[config.mk]
export PLATFORM = ihp-sg13g2
export DESIGN_NAME = pc_generator_flat
export DESIGN_NICKNAME = d
export VERILOG_FILES = /design/src/rtl/pc_generator_if.sv /design/src/rtl/pc_generator.sv /design/src/flat_wrapper.sv
export SDC_FILE = /design/constraint.sdc
export NUM_CORES = 1
export LEC_CHECK = 0
export ABC_AREA = 1
export BUFFER_PORTS_ARGS = -buffer_cell sg13g2_buf_2
export CAP_MARGIN = 25
export CORE_ASPECT_RATIO = 1.75
export CORE_MARGIN = 20
export CORE_UTILIZATION = 35
export CTS_CLUSTER_DIAMETER = 60
export DETAILED_ROUTE_END_ITERATION = 10
export PLACE_DENSITY = 0.59
export SLEW_MARGIN = 10
export SYNTH_ARGS = -nofsm -noshare
export SYNTH_HDL_FRONTEND = slang
export SYNTH_SLANG_ARGS = --single-unit
[constraint.sdc]
create_clock -name clk -period 2.3 [get_ports clk]
set_clock_uncertainty 0.2 [all_clocks]
set_input_delay 0.46 -clock clk [delete_from_list [all_inputs] [get_ports clk]]
set_output_delay 0.46 -clock clk [all_outputs]
set_load 0.005 [all_outputs]
[src/rtl/pc_generator_if.sv]
// Purpose : Bundles the signals between the PC stage, the hazard/decode logic
//           that steers it, and the fetcher that consumes its address.
// Modports:
//   master : drives the stall/hold and redirect inputs, observes the PC outputs
//   slave  : the PC generator itself
// Signals :
//   stall, mem_busy        hold requests (hazard unit, shared-memory data access)
//   redirect_en/_target    taken branch/jump from decode
//   current_PC, pc_plus1   fetch address and its increment (link writeback)
//   fetch_valid            current_PC is a new fetch to capture
//   redirect_pending       a redirect is buffered behind a hold
//   stall_cycles           saturating held-cycle debug counter
interface pc_generator_if #(
    parameter int PC_WIDTH = 16
);
    logic                stall;
    logic                mem_busy;
    logic                redirect_en;
    logic [PC_WIDTH-1:0] redirect_target;
    logic [PC_WIDTH-1:0] current_PC;
    logic [PC_WIDTH-1:0] pc_plus1;
    logic                fetch_valid;
    logic                redirect_pending;
    logic [15:0]         stall_cycles;

    modport master (
        output stall, mem_busy, redirect_en, redirect_target,
        input  current_PC, pc_plus1, fetch_valid, redirect_pending, stall_cycles
    );

    modport slave (
        input  stall, mem_busy, redirect_en, redirect_target,
        output current_PC, pc_plus1, fetch_valid, redirect_pending, stall_cycles
    );
endinterface

[src/rtl/pc_generator.sv]
// Purpose : Program-counter stage feeding the instruction fetcher. Chooses
//           between sequential increment, decode redirect, or hold, and
//           buffers a redirect that arrives while the PC is held.
// Ports   :
//   clk     system clock, all state updates on posedge
//   rst     asynchronous active-high reset
//   pc_bus  pc_generator_if.slave (hold/redirect in, PC/status out)
//
// state | meaning
// ------+---------------------------------------------------------------
// BOOT  | first cycle after reset; PC parked at RESET_VECTOR, no fetch
// RUN   | normal sequencing: increment, redirect, or hold
// PEND  | redirect captured during a hold; waits for the hold to clear
module pc_generator #(
    parameter int                     PC_WIDTH     = 16,
    parameter logic [PC_WIDTH-1:0]    RESET_VECTOR = '0
) (
    input  logic           clk,
    input  logic           rst,
    pc_generator_if.slave  pc_bus
);

    typedef enum logic [1:0] {
        ST_BOOT = 2'd0,
        ST_RUN  = 2'd1,
        ST_PEND = 2'd2
    } state_t;

    localparam logic [PC_WIDTH-1:0] PC_ONE  = {{(PC_WIDTH-1){1'b0}}, 1'b1};
    localparam logic [15:0]         CNT_MAX = 16'hFFFF;
    localparam logic [15:0]         CNT_ONE = 16'h0001;

    state_t              r_state;
    logic [PC_WIDTH-1:0] r_pc;
    logic [PC_WIDTH-1:0] r_saved_target;
    logic [15:0]         r_stall_cycles;

    state_t              w_state_nxt;
    logic [PC_WIDTH-1:0] w_pc_nxt;
    logic [PC_WIDTH-1:0] w_saved_nxt;
    logic [15:0]         w_stall_nxt;
    logic                w_hold;

    assign w_hold = pc_bus.stall | pc_bus.mem_busy;

    // State register
    always_ff @(posedge clk or posedge rst) begin
        if (rst) begin
            r_state        <= ST_BOOT;
            r_pc           <= RESET_VECTOR;
            r_saved_target <= '0;
            r_stall_cycles <= '0;
        end else begin
            r_state        <= w_state_nxt;
            r_pc           <= w_pc_nxt;
            r_saved_target <= w_saved_nxt;
            r_stall_cycles <= w_stall_nxt;
        end
    end

    // Next-state logic
    always_comb begin
        w_state_nxt = r_state;
        w_pc_nxt    = r_pc;
        w_saved_nxt = r_saved_target;
        w_stall_nxt = r_stall_cycles;

        case (r_state)
            ST_BOOT: begin
                // Hold and redirect are deliberately ignored here.
                w_state_nxt = ST_RUN;
            end
            ST_RUN: begin
                if (pc_bus.redirect_en && !w_hold) begin
                    w_pc_nxt = pc_bus.redirect_target;
                end else if (pc_bus.redirect_en) begin
                    w_saved_nxt = pc_bus.redirect_target;
                    w_state_nxt = ST_PEND;
                end else if (!w_hold) begin
                    w_pc_nxt = r_pc + PC_ONE;
                end
            end
            ST_PEND: begin
                if (w_hold) begin
                    // Newest redirect wins while still held.
                    if (pc_bus.redirect_en) begin
                        w_saved_nxt = pc_bus.redirect_target;
                    end
                end else begin
                    w_pc_nxt    = pc_bus.redirect_en ? pc_bus.redirect_target
                                                     : r_saved_target;
                    w_state_nxt = ST_RUN;
                end
            end
            default: begin
                w_state_nxt = ST_BOOT;
            end
        endcase

        // One count per held edge regardless of how many hold sources are active.
        if ((r_state != ST_BOOT) && w_hold && (r_stall_cycles != CNT_MAX)) begin
            w_stall_nxt = r_stall_cycles + CNT_ONE;
        end
    end

    // Outputs
    always_comb begin
        pc_bus.current_PC       = r_pc;
        pc_bus.pc_plus1         = r_pc + PC_ONE;
        // High in the PEND release cycle too; the PC is stale then and the
        // decode-side flush discards that fetch.
        pc_bus.fetch_valid      = (r_state != ST_BOOT) && !w_hold;
        pc_bus.redirect_pending = (r_state == ST_PEND);
        pc_bus.stall_cycles     = r_stall_cycles;
    end

endmodule

[src/flat_wrapper.sv]
// flat-port wrapper written by rule: the top's interface ports become plain ports
module pc_generator_flat 
#(
    parameter int                     PC_WIDTH     = 16,
    parameter logic [PC_WIDTH-1:0]    RESET_VECTOR = '0
)
  (clk, rst, pc_bus_stall, pc_bus_mem_busy, pc_bus_redirect_en, pc_bus_redirect_target, pc_bus_current_PC, pc_bus_pc_plus1, pc_bus_fetch_valid, pc_bus_redirect_pending, pc_bus_stall_cycles);
  pc_generator_if #(.PC_WIDTH(PC_WIDTH)) pc_bus_i ();
  input  logic clk;
  input  logic rst;
  input wire logic [$bits(pc_bus_i.stall)-1:0] pc_bus_stall;
  input wire logic [$bits(pc_bus_i.mem_busy)-1:0] pc_bus_mem_busy;
  input wire logic [$bits(pc_bus_i.redirect_en)-1:0] pc_bus_redirect_en;
  input wire logic [$bits(pc_bus_i.redirect_target)-1:0] pc_bus_redirect_target;
  output wire logic [$bits(pc_bus_i.current_PC)-1:0] pc_bus_current_PC;
  output wire logic [$bits(pc_bus_i.pc_plus1)-1:0] pc_bus_pc_plus1;
  output wire logic [$bits(pc_bus_i.fetch_valid)-1:0] pc_bus_fetch_valid;
  output wire logic [$bits(pc_bus_i.redirect_pending)-1:0] pc_bus_redirect_pending;
  output wire logic [$bits(pc_bus_i.stall_cycles)-1:0] pc_bus_stall_cycles;
  assign pc_bus_i.stall = pc_bus_stall;
  assign pc_bus_i.mem_busy = pc_bus_mem_busy;
  assign pc_bus_i.redirect_en = pc_bus_redirect_en;
  assign pc_bus_i.redirect_target = pc_bus_redirect_target;
  assign pc_bus_current_PC = pc_bus_i.current_PC;
  assign pc_bus_pc_plus1 = pc_bus_i.pc_plus1;
  assign pc_bus_fetch_valid = pc_bus_i.fetch_valid;
  assign pc_bus_redirect_pending = pc_bus_i.redirect_pending;
  assign pc_bus_stall_cycles = pc_bus_i.stall_cycles;
  pc_generator #(.PC_WIDTH(PC_WIDTH), .RESET_VECTOR(RESET_VECTOR)) u_core (.clk(clk), .rst(rst), .pc_bus(pc_bus_i));
endmodule
# == Yosys cells after proc, flatten, opt, wreduce, memory -nomap -nowiden ==
# Index checks and enable logic that the tools add are counted.
# classes
eq_ne,9
muxes,13
addsub,2
bitwise_logic,1
n_reduce_logical,11
# op_table
operator,n
$mux W16,7
$pmux W16 S2,2
$add A16 B1 Y16 const B,2
$ne A16 B16 Y1 const B,1
$mux W2,3
$ne A2 B2 Y1 const B,3
$pmux W2 S3,1
$reduce_and A3 Y1,2
$logic_and A1 B1 Y1,4
$reduce_and A4 Y1,1
$reduce_bool A2 Y1,2
$ne A3 B2 Y1 const B,1
$ne A3 B3 Y1 const B,1
$eq A2 B1 Y1 const B,1
$eq A2 B2 Y1 const B,1
$logic_not A2 Y1,1
$ne A2 B1 Y1 const B,1
$logic_not A1 Y1,1
$or A1 B1 Y1,1
# word_totals
out_inout_bits,50
input_bits,21
wordCells,40
regBits,50

# == Logic depth before layout (Yosys ltp) ==
# Gate-level depths: netlist (run 1).
# logic_depth
word_depth,5
mapped_depth,11
depth_no_buf,11

# == Worst setup path after synthesis (run 1) ==
# OpenSTA, ideal clock, no wires.
# synth_path
path_type,register -> output
start,"register u_core.r_pc[0], in the netlist u_core.pc_bus.current_PC[0]"
end,output port pc_bus_pc_plus1[15]
arrival_time_ps,1341
required_ps,1640
stages_incl_launch_ff,9
slack_ps,299
path_cell_list,dfrbpq_1 nand2_2 nor3_2 nand4_1 nor3_2 nand4_1 nor3_2 nand3_1 nand2_1
# synth_via
elab_chain_cells,1
# synth_lines
element,line_no,rtl
start: declaration,pc_generator.sv:34,logic [PC_WIDTH-1:0] r_pc;
start signal: assignment,pc_generator.sv:55,r_pc <= w_pc_nxt;
$add A16 B1 Y16,pc_generator.sv:109,pc_bus.pc_plus1 = r_pc + PC_ONE;
end: declaration,flat_wrapper.sv:16,output wire logic [$bits(pc_bus_i.pc_plus1)-1:0] pc_bus_pc_plus1;
# No other way between the ends.

# == Final worst setup path (run 1) ==
# Ends and elaborated chain as after synthesis.

==> impl_metrics.yaml, run 1 <==
clock_tree:
  hold_fix_buffer_count_after_cts: 0
  numCtsBuffers: 9
  clockRootBuffer: "buf_8"
  clk_latency_ns: 0.18
  cts-root-to-sink-buffers: 2
  clk_transition_reported_paths_ns: 0.03
  cts_tree: "done"
  clock-sinks: 50
  htreeDepth: 3
detailed_routing:
  antenna_violating_nets_post_route: 0
  metal4_length_microns: 128
  detailroute.wirelength.metal3_microns: 4380
  average_wire_per_standard_cell_microns: 22.8
  route.detailed.drc: 0
  avgViaCountPerCell: 5.53
  drt-metal2-wl_microns: 5990
  totalWireLength_microns: 10500
  via_count: 2549
  drt_pass1_iterations: 4
  first_iter_violations: 82
floorplan:
  die_area_sq_um: 25700
  chipHeight_microns: 198
  core_area_sq_um: 13600
  initial_core_util: 0.366
  chipWidth_microns: 130
  ioPinCount: 71
  well_tap_count: 0
  fp-row-count: 40
sta:
  timing.final.ws_setup_ns: 0.0958
  setup_tns_ns: 0
  pins_over_their_fanout_limit: 0
  timing.max_slew.rel_slack: 0.856
  tightest_slew_ns: 0.362
  fin_crit_sh: 0.958
  report.final.slew_viol_count: 0
  finalSetupViolCount: 0
  grt_setup_unrepaired: "true"
  whs_ns: 0.0975
  hold_viol: 0
  achievable-frequency_mhz: 454
  finalCriticalPeriod_ns: 2.20
critical_path:
  worstPathRequired_ns: 1.64
  reg2reg_slack_ns: 0.49
  largest_fanout_on_the_critical_path: 4
  worst_r2r_startpoint: "u_core.pc_bus.current_PC[0]"
  reg2regPathDepth: 13
  crit_path_start_kind: "flop"
  r2r-end: "u_core.pc_bus.current_PC[15]"
  critical_path_class: "flop to output port"
  cp_data_arrival_time_ns: 1.54
  worst_setup_path_end_kind: "output port"
finish:
  n_fill_cell: 894
  layout-area-overhead-vs-synth_pct: 22.2
  layout-drive-gt1-share: 0.193
  num_antenna_cells: 0
  final_core_util: 0.447
  finish.net_count: 478
  layout.area.seq_sq_um: 2450
  final-instance-count-excl-fill: 461
  multi_input_area_sq_um: 2070
  finish.instance_area_sq_um: 6070
global_route:
  total_grt_overflow: 0
  grt_first_pass_wirelength_microns: 15900
  grt_antenna_before_repair: 0
  largest_net_degree_at_the_start_of_global_routing: 9
  gr-usage-all-layers: 0.0566
  vias_in_the_first_global_route: 2526
yosys:
  netlist_instances: 345
  ys.warnings.count: 1
  synth_sequential_area_ratio: 0.493
  post_synth_num_cell_types: 22
  synth_seq_cells: 50
  yosys-top-cells-area: "dfrbpq_1 49%, o21ai_1 9.5%, a21oi_1 7.9%"
  mappedNetlistNets: 366
  post_synth.cell_area_avg_sq_um: 14.4
  synthDominantCellAreaShare: 0.493
  netlist_area_sq_um: 4960
  biggest_area_consumer_among_synthesized_cells: "dfrbpq_1"
placement:
  gp_congestion: 0.536
  io_buffers: 70
  final_hpwl_dp_microns: 8430
  dp_slack_ns: 0.227
  place_inst: 437
  placement_cell_area_sq_um: 5750
pwr:
  fin_total_pwr_mw: 3.42
  power.static_leakage_nw: 490
  vdd_drop_max_uv: 10300
  power_per_unit_of_standard_cell_area_nw_per_um2: 564
status:
  outcome: "finished, final reports clean"
hold_path:
  hold_path_depth: 1
  timing.hold.worst_endpoint: "u_core.pc_bus.stall_cycles[13]"
  hold_class: "flop to flop"
  timing.hold.worst.start: "u_core.pc_bus.stall_cycles[13]"
run:
  maxCapViolCount: 0
## worst max-delay path by stage
stage / start / end / slack, ns / depth (start not counted)
final: u_core.pc_bus.current_PC[0] / pc_bus_pc_plus1[15] / 0.1 / 11
after global routing: u_core.pc_bus.current_PC[0] / pc_bus_pc_plus1[15] / -0.04 / 11
after floorplan: u_core.pc_bus.current_PC[0] / pc_bus_pc_plus1[15] / 0.30 / 8
after CTS: u_core.pc_bus.current_PC[0] / pc_bus_pc_plus1[15] / 0.02 / 9
after global placement: u_core.pc_bus.current_PC[0] / pc_bus_pc_plus1[15] / 0.31 / 9
after detailed placement: u_core.pc_bus.current_PC[0] / pc_bus_pc_plus1[15] / 0.23 / 9
## placed cells by master, fill, tap and decap left out
cell      instances
nor2_1           17
nand2_1          40
and2_1            2
xor2_1            6
a21oi_1          43
a21o_1            1
nor2b_1           7
nor3_2            3
nor4_1            1
nand2b_1          3
dfrbpq_2          2
nand4_1           5
buf_1            43
dfrbpq_1         48
nor3_1            3
nand2_2           2
a22oi_1          12
inv_1            65
nand3_1          10
xnor2_1          13
o21ai_1          52
a221oi_1          1
buf_8             9
buf_2            73
## metal layers
metal	up-vias	global-route usage	share of wire
Metal4	0	0	0.012
Metal5	-	0	0
Metal2	1114	0.152	0.57
Metal3	27	0.0839	0.42
Metal1	1408	-	-
## worst max-delay path, stage by stage, from the launching register on
cell and delay, ns:
dfrbpq_2 0.19, nand2_2 0.09, nor3_2 0.12, nand4_1 0.15, nor3_2 0.15, nand4_1 0.12, buf_2 0.11, nor3_2 0.15
nand2_1 0.11, nand2_2 0.05, nand2_1 0.05, buf_2 0.08
## sequential cells by signal (all words and copies together), names as in the netlist
signal                      flops
u_core.pc_bus.current_PC       16
u_core.pc_bus.stall_cycles     16
u_core.r_saved_target          16
u_core.r_state                  2
## what timing repair did
| item | in CTS | in global routing |
|---|---|---|
| endpoints found under the hold margin | 0 | 0 |
| endpoints found under the setup margin | 0 | 3 |
| resized for setup | 0 | 3 |
| setup buffers | 0 | 9 |
## synth_stat cells
library cell,number
and2_1,2
nand4_1,5
inv_1,59
o21ai_1,52
nand2_1,41
xor2_1,6
a21o_1,1
a21oi_1,43
nor2_1,17
buf_8,1
nor3_1,3
nor3_2,3
nor4_1,1
a221oi_1,1
a22oi_1,12
nor2b_1,7
buf_1,14
nand2b_1,3
nand2_2,1
dfrbpq_1,50
xnor2_1,13
nand3_1,10
## cells by family (layout without fill, tap and decap cells)
group | after synthesis | after routing | synth area share
flops | 50 | 50 | 0.493
buf+inv | 74 | 190 | 0.0899
simple gates | 93 | 93 | 0.156
xor+xnor | 19 | 19 | 0.0556
compound gates | 109 | 109 | 0.205
## power by group
group / internal (mW) / switching [mW] / total [mW]
Sequential: 1.62 / 0.135 / 1.76
Combinational: 0.500 / 0.642 / 1.14
Clock: 0.296 / 0.225 / 0.521
## cell type report
cell class                 count  share of cell area
sequential                    50               0.404
inverter                      59              0.0529
multi-input combinational    221               0.342
timing repair buffer         116               0.161
clock buffer                   9              0.0350
clock inverter                 6             0.00538
Power figures use the tool's default switching activity.
==> run 2, diff against run 1 <==
--- a/config.mk
+++ b/config.mk
@@ -14,6 +14,7 @@
 export CTS_CLUSTER_DIAMETER = 60
 export DETAILED_ROUTE_END_ITERATION = 10
 export PLACE_DENSITY = 0.59
+export RECOVER_POWER = 25
 export SLEW_MARGIN = 10
 export SYNTH_ARGS = -nofsm -noshare
 export SYNTH_HDL_FRONTEND = slang
==> run 2 against run 1 <==
First-iteration DRC count is the same. Clock-buffer cell count did not move. Non-clock buffer count is the same. Sequential power barely moved. Final area shrank 0.12%. Critical endpoint unchanged. Highest routed layer unchanged.
==> impl_metrics.yaml, run 2 (same netlist as run 1, synthesis figures left out) <==
finish:
  layout.area.seq_sq_um: 2450
  layout.cells.most_common_list: "69 x buf_2, 65 x inv_1, 52 x o21ai_1, 48 x dfrbpq_1, 47 x buf_1"
  n_fill_cell: 898
  final-instance-count-excl-fill: 461
  layout-area-overhead-vs-synth_pct: 22.0
  layout-drive-gt1-share: 0.184
  finish.net_count: 478
  mostFrequentLayoutCell: "buf_2"
  finish.instance_area_sq_um: 6060
  num_antenna_cells: 0
  multi_input_area_sq_um: 2070
critical_path:
  critical_path_class: "flop to output port"
  reg2reg_slack_ns: 0.49
  cp_slowest_cell: "dfrbpq_2"
  largest_fanout_on_the_critical_path: 4
  path_cells: "nand2_2, nor3_2, nand4_1, nor3_2, nand4_1, buf_2, nor3_2, nand2_1, nand2_2, nand2_1, buf_2"
  worstPathRequired_ns: 1.64
  crit_top_cell: "nor3_2"
  worst_r2r_startpoint: "u_core.pc_bus.current_PC[0]"
  worst_setup_path_end_kind: "output port"
  critical_path.top_delay_family: "simple AND/OR/NAND/NOR gates"
  crit_path_start: "u_core.pc_bus.current_PC[0]"
  cp_data_arrival_time_ns: 1.54
  critical-path-max-stage-delay_ns: 0.19
  worstPathBufferInverterCount: 2
  crit_path_start_kind: "flop"
floorplan:
  well_tap_count: 0
  chipHeight_microns: 198
  ioPinCount: 71
  die_area_sq_um: 25700
  initial_core_util: 0.366
  chipWidth_microns: 130
  fp-row-count: 40
  core_area_sq_um: 13600
sta:
  pins_over_their_fanout_limit: 0
  hold_viol: 0
  tightest_slew_ns: 0.362
  finalSetupViolCount: 0
  achievable-frequency_mhz: 454
  fin_crit_sh: 0.958
  grt_setup_unrepaired: "true"
  report.final.slew_viol_count: 0
  finalCriticalPeriod_ns: 2.20
  whs_ns: 0.0975
  timing.max_slew.rel_slack: 0.856
global_route:
  grt_first_pass_wirelength_microns: 15900
  gr-usage-all-layers: 0.0566
  largest_net_degree_at_the_start_of_global_routing: 9
  vias_in_the_first_global_route: 2526
  total_grt_overflow: 0
  grt_antenna_before_repair: 0
placement:
  io_buffers: 70
  place_inst: 437
  gp_congestion: 0.536
  placement_cell_area_sq_um: 5750
  final_hpwl_dp_microns: 8430
clock_tree:
  htreeDepth: 3
  clock-sinks: 50
  cts_tree: "done"
  clk_transition_reported_paths_ns: 0.03
  numCtsBuffers: 9
  hold_fix_buffer_count_after_cts: 0
  clk_latency_ns: 0.18
  clockRootBuffer: "buf_8"
  cts-root-to-sink-buffers: 2
detailed_routing:
  drt-metal2-wl_microns: 6010
  average_wire_per_standard_cell_microns: 22.8
  via_count: 2550
  drt_pass1_iterations: 4
  detailroute.wirelength.metal3_microns: 4390
  totalWireLength_microns: 10500
  first_iter_violations: 82
  metal4_length_microns: 89
  route.detailed.drc: 0
  antenna_violating_nets_post_route: 0
  avgViaCountPerCell: 5.53
run:
  maxCapViolCount: 0
hold_path:
  hold_class: "flop to flop"
  timing.hold.worst.start: "u_core.pc_bus.stall_cycles[13]"
pwr:
  power.static_leakage_nw: 489
  fin_total_pwr_mw: 3.42
  vdd_drop_max_uv: 10300
  power_per_unit_of_standard_cell_area_nw_per_um2: 564
status:
  outcome: "finished, final reports clean"
[run 2: metrics by stage]
step                      utilization  TNS, ns  setup slack (ns)
after floorplan                     -        0             0.299
after global placement          0.423        0             0.308
after detailed placement        0.423        0             0.227
after CTS                       0.441        0            0.0207
after global routing            0.446  -0.0696           -0.0351
final                           0.446        0            0.0958
[run 2: metal layers]
metal	up-vias	GRT usage	part of all wire
Metal5	-	0	0
Metal4	0	0	0.0085
Metal3	25	0.0839	0.42
Metal2	1117	0.152	0.57
Metal1	1408	-	-
[run 2: repair_timing]
action	CTS	global route
setup buffers	0	9
endpoints found under the setup margin	0	3
resized for setup	0	3
[run 2: path summary, 6_finish.rpt]
check / end / depth (start not counted)
setup / recovery: pc_bus_pc_plus1[15] / 11
hold / removal: u_core.pc_bus.stall_cycles[13] / 1
setup reg to reg: u_core.pc_bus.current_PC[15] / 13
hold reg to reg: u_core.pc_bus.stall_cycles[13] / 1
max in group asynchronous: u_core.pc_bus.current_PC[0] / 4
min in group asynchronous: u_core.pc_bus.stall_cycles[1] / 2
[run 2: worst reg2reg max path: cells and delay by family, from the launching register on]
kind	cells	stage delay (ns)
AND/OR/NAND/NOR	10	1.07
flip-flops	1	0.19
buffers and inverters	2	0.18
AO/OA/AOI/OAI	1	0.06
[run 2: final cells by class]
type	count	area share
clock buffers	9	0.0350
clock inverters	6	0.00539
inverters	59	0.0530
multi-input cells	221	0.342
flip-flops and latches	50	0.405
repair buffers	116	0.160
[run 2: power breakdown]
part	switching [mW]	internal [mW]
Combinational	0.643	0.494
Clock	0.225	0.296
Sequential	0.135	1.62
==> run 3, diff against run 2 <==
--- a/config.mk
+++ b/config.mk
@@ -5,7 +5,7 @@
 export SDC_FILE = /design/constraint.sdc
 export NUM_CORES = 1
 export LEC_CHECK = 0
-export ABC_AREA = 1
+export ABC_AREA = 0
 export BUFFER_PORTS_ARGS = -buffer_cell sg13g2_buf_2
 export CAP_MARGIN = 25
 export CORE_ASPECT_RATIO = 1.75
==> run 3 against run 2 <==
Clock-buffer cell count stayed put. Non-clock buffer count is 16 lower. Core utilization is 2.6 points lower. Sequential power is 5% higher. Combinational power is 21% lower. Global-route usage is 0.87 points higher. Critical endpoint is now pc_bus_pc_plus1[13]. Largest cell class is now multi-input combinational cells. Highest routed layer unchanged.
==> impl_metrics.yaml, run 3 <==
critical_path:
  path_depth: 5
  cp_slowest_cell: "nor3_1"
  r2r-end: "u_core.pc_bus.current_PC[3]"
  reg2reg_slack_ns: 0.54
  worstPathRequired_ns: 1.64
  end_point_of_the_critical_path: "pc_bus_pc_plus1[13]"
  largest_fanout_on_the_critical_path: 8
  worstPathBufferInverterCount: 1
  reg2regPathDepth: 8
  critical_path_class: "flop to output port"
  critical-path-max-stage-delay_ns: 0.37
  critical_path.top_delay_family: "simple AND/OR/NAND/NOR gates"
  worst_setup_path_end_kind: "output port"
  crit_path_start_kind: "flop"
  worst_r2r_startpoint: "u_core.r_state[0]"
  path_cells: "nand4_1, nor3_1, nand3_1, xnor2_1, buf_2"
  cp_data_arrival_time_ns: 1.49
  crit_path_start: "u_core.pc_bus.current_PC[0]"
global_route:
  largest_net_degree_at_the_start_of_global_routing: 9
  vias_in_the_first_global_route: 2717
  metal2_usage: 0.184
  use_metal4: 0
  grt_antenna_before_repair: 0
  grt-busiest-layer: "Metal2"
  grt_first_pass_wirelength_microns: 18800
  grt_use_metal3: 0.0905
  total_grt_overflow: 0
  gr-usage-all-layers: 0.0653
clock_tree:
  post_cts.repair.setup_buffers: 0
  cts-root-to-sink-buffers: 2
  clock-sinks: 50
  clk_latency_ns: 0.18
  post_cts_resized: 0
  htreeDepth: 3
  numCtsBuffers: 9
  clockRootBuffer: "buf_8"
  clk_transition_reported_paths_ns: 0.03
  cts_tree: "done"
  hold_fix_buffer_count_after_cts: 0
floorplan:
  core_area_sq_um: 14600
  well_tap_count: 0
  die_area_sq_um: 26600
  fp-row-count: 42
  chipWidth_microns: 132
  ioPinCount: 71
  chipHeight_microns: 201
  initial_core_util: 0.358
finish:
  finish.instance_area_sq_um: 6120
  num_antenna_cells: 0
  finish.net_count: 432
  final-instance-count-excl-fill: 415
  layout-area-overhead-vs-synth_pct: 17.5
  n_fill_cell: 938
  layout.cells.most_common_list: "50 x buf_2, 50 x buf_1, 50 x dfrbpq_1, 27 x o21ai_1, 26 x nand2_1"
  final_core_util: 0.421
  layout-drive-gt1-share: 0.152
yosys:
  post_synth.cell_area_avg_sq_um: 16.5
  mappedNetlistNets: 337
  post_synth_num_cell_types: 29
  prevailing_post_synth_register_cell: "dfrbpq_1"
  synth_sequential_area_ratio: 0.470
  synthDominantCellAreaShare: 0.470
  ys.warnings.count: 1
  synth.top_cells.by_count: "50 x dfrbpq_1, 27 x o21ai_1, 26 x nand2_1, 25 x a21oi_1, 23 x nor2_1"
  synth_seq_cells: 50
  netlist_area_sq_um: 5210
  synth.most_common_cell: "dfrbpq_1"
  netlist_instances: 316
  biggest_area_consumer_among_synthesized_cells: "dfrbpq_1"
  yosys-top-cells-area: "dfrbpq_1 47%, mux2_1 7.7%, o21ai_1 4.7%"
sta:
  finalSetupViolCount: 0
  finalCriticalPeriod_ns: 2.15
  report.final.slew_viol_count: 0
  timing.max_slew.rel_slack: 0.822
  setup_tns_ns: 0
  hold_viol: 0
  pins_over_their_fanout_limit: 0
  whs_ns: 0.0932
  tightest_slew_ns: 0.446
  fin_crit_sh: 0.934
  grt_setup_unrepaired: "false"
  achievable-frequency_mhz: 465
placement:
  io_buffers: 70
  place_inst: 397
  gp_congestion: 0.529
  final_hpwl_dp_microns: 9570
  placement_cell_area_sq_um: 5900
status:
  outcome: "finished, final reports clean"
detailed_routing:
  avgViaCountPerCell: 6.27
  drt_pass1_iterations: 4
  first_iter_violations: 113
  antenna_violating_nets_post_route: 0
  via_count: 2601
  totalWireLength_microns: 12100
  average_wire_per_standard_cell_microns: 29.0
  route.detailed.drc: 0
hold_path:
  hold_class: "flop to flop"
run:
  maxCapViolCount: 0
pwr:
  vdd_drop_max_uv: 4540
  power_per_unit_of_standard_cell_area_nw_per_um2: 535
  power.static_leakage_nw: 550
## run 3: cell count changes after synthesis, sizes merged, moves of 7 or more
cell,previous run,this run
nor2,17,24
a21o,1,8
and2,2,9
mux2,0,22
o21ai,52,27
a21oi,43,26
nand2,42,26
inv,59,14
## run 3: routing by layer
metal   wire, microns  vias up  share of wire
Metal5              0        -              0
Metal1              -     1351              -
Metal4            203        0          0.017
Metal2           6880     1214           0.57
Metal3           4970       36           0.41
## run 3: logic make-up after synthesis
group,count (synthesis),share of synthesized area
and+or+nand+nor,116,0.199
AOI/OAI and AO/OA,75,0.147
DFF,50,0.470
buffers and inverters,30,0.0435
xor gates and xnor gates,23,0.0640
muxes,22,0.0766
## run 3: area by class of cell
| type | instances | area, sq um | share of cell area |
|---|---|---|---|
| inverters | 14 | 76.2 | 0.0124 |
| repair buffers | 100 | 816 | 0.133 |
| clock inverters | 6 | 32.7 | 0.00533 |
| clock buffers | 9 | 212 | 0.0347 |
| multi-input cells | 236 | 2540 | 0.414 |
| flip-flops and latches | 50 | 2450 | 0.400 |
## run 3: power by group
part | switching (mW) | internal [mW]
Clock | 0.232 | 0.296
Sequential | 0.202 | 1.64
Combinational | 0.451 | 0.453
Total | 0.885 | 2.39
## run 3: per-stage QoR
| stage | worst slack, ns | power [mW] |
|---|---|---|
| floorplan | 0.558 | 2.37 |
| global placement | 0.376 | 2.78 |
| detailed placement | 0.327 | 2.80 |
| CTS | 0.111 | 3.33 |
| global route | 0.00630 | 3.48 |
| finish | 0.152 | 3.27 |
## run 3: how the worst min path moves through the flow
stage / from / to / slack, ns / cells after the start
final: u_core.pc_bus.stall_cycles[1] / u_core.pc_bus.stall_cycles[1] / 0.09 / 2
after global routing: u_core.pc_bus.stall_cycles[5] / u_core.pc_bus.stall_cycles[5] / 0.11 / 1
after CTS: u_core.pc_bus.stall_cycles[5] / u_core.pc_bus.stall_cycles[5] / 0.1 / 1
after detailed placement: u_core.pc_bus.stall_cycles[1] / u_core.pc_bus.stall_cycles[1] / 0.09 / 2
after global placement: u_core.pc_bus.stall_cycles[5] / u_core.pc_bus.stall_cycles[5] / 0.08 / 1
after floorplan: u_core.pc_bus.stall_cycles[5] / u_core.pc_bus.stall_cycles[5] / 0.08 / 1
## run 3: worst register-to-register path: cells and delay by family (launching register included)
family,cells,stage delay (ns)
buffers and inverters,4,0.54
AOI/OAI and AO/OA,2,0.45
DFF,1,0.25
and+or+nand+nor,2,0.21
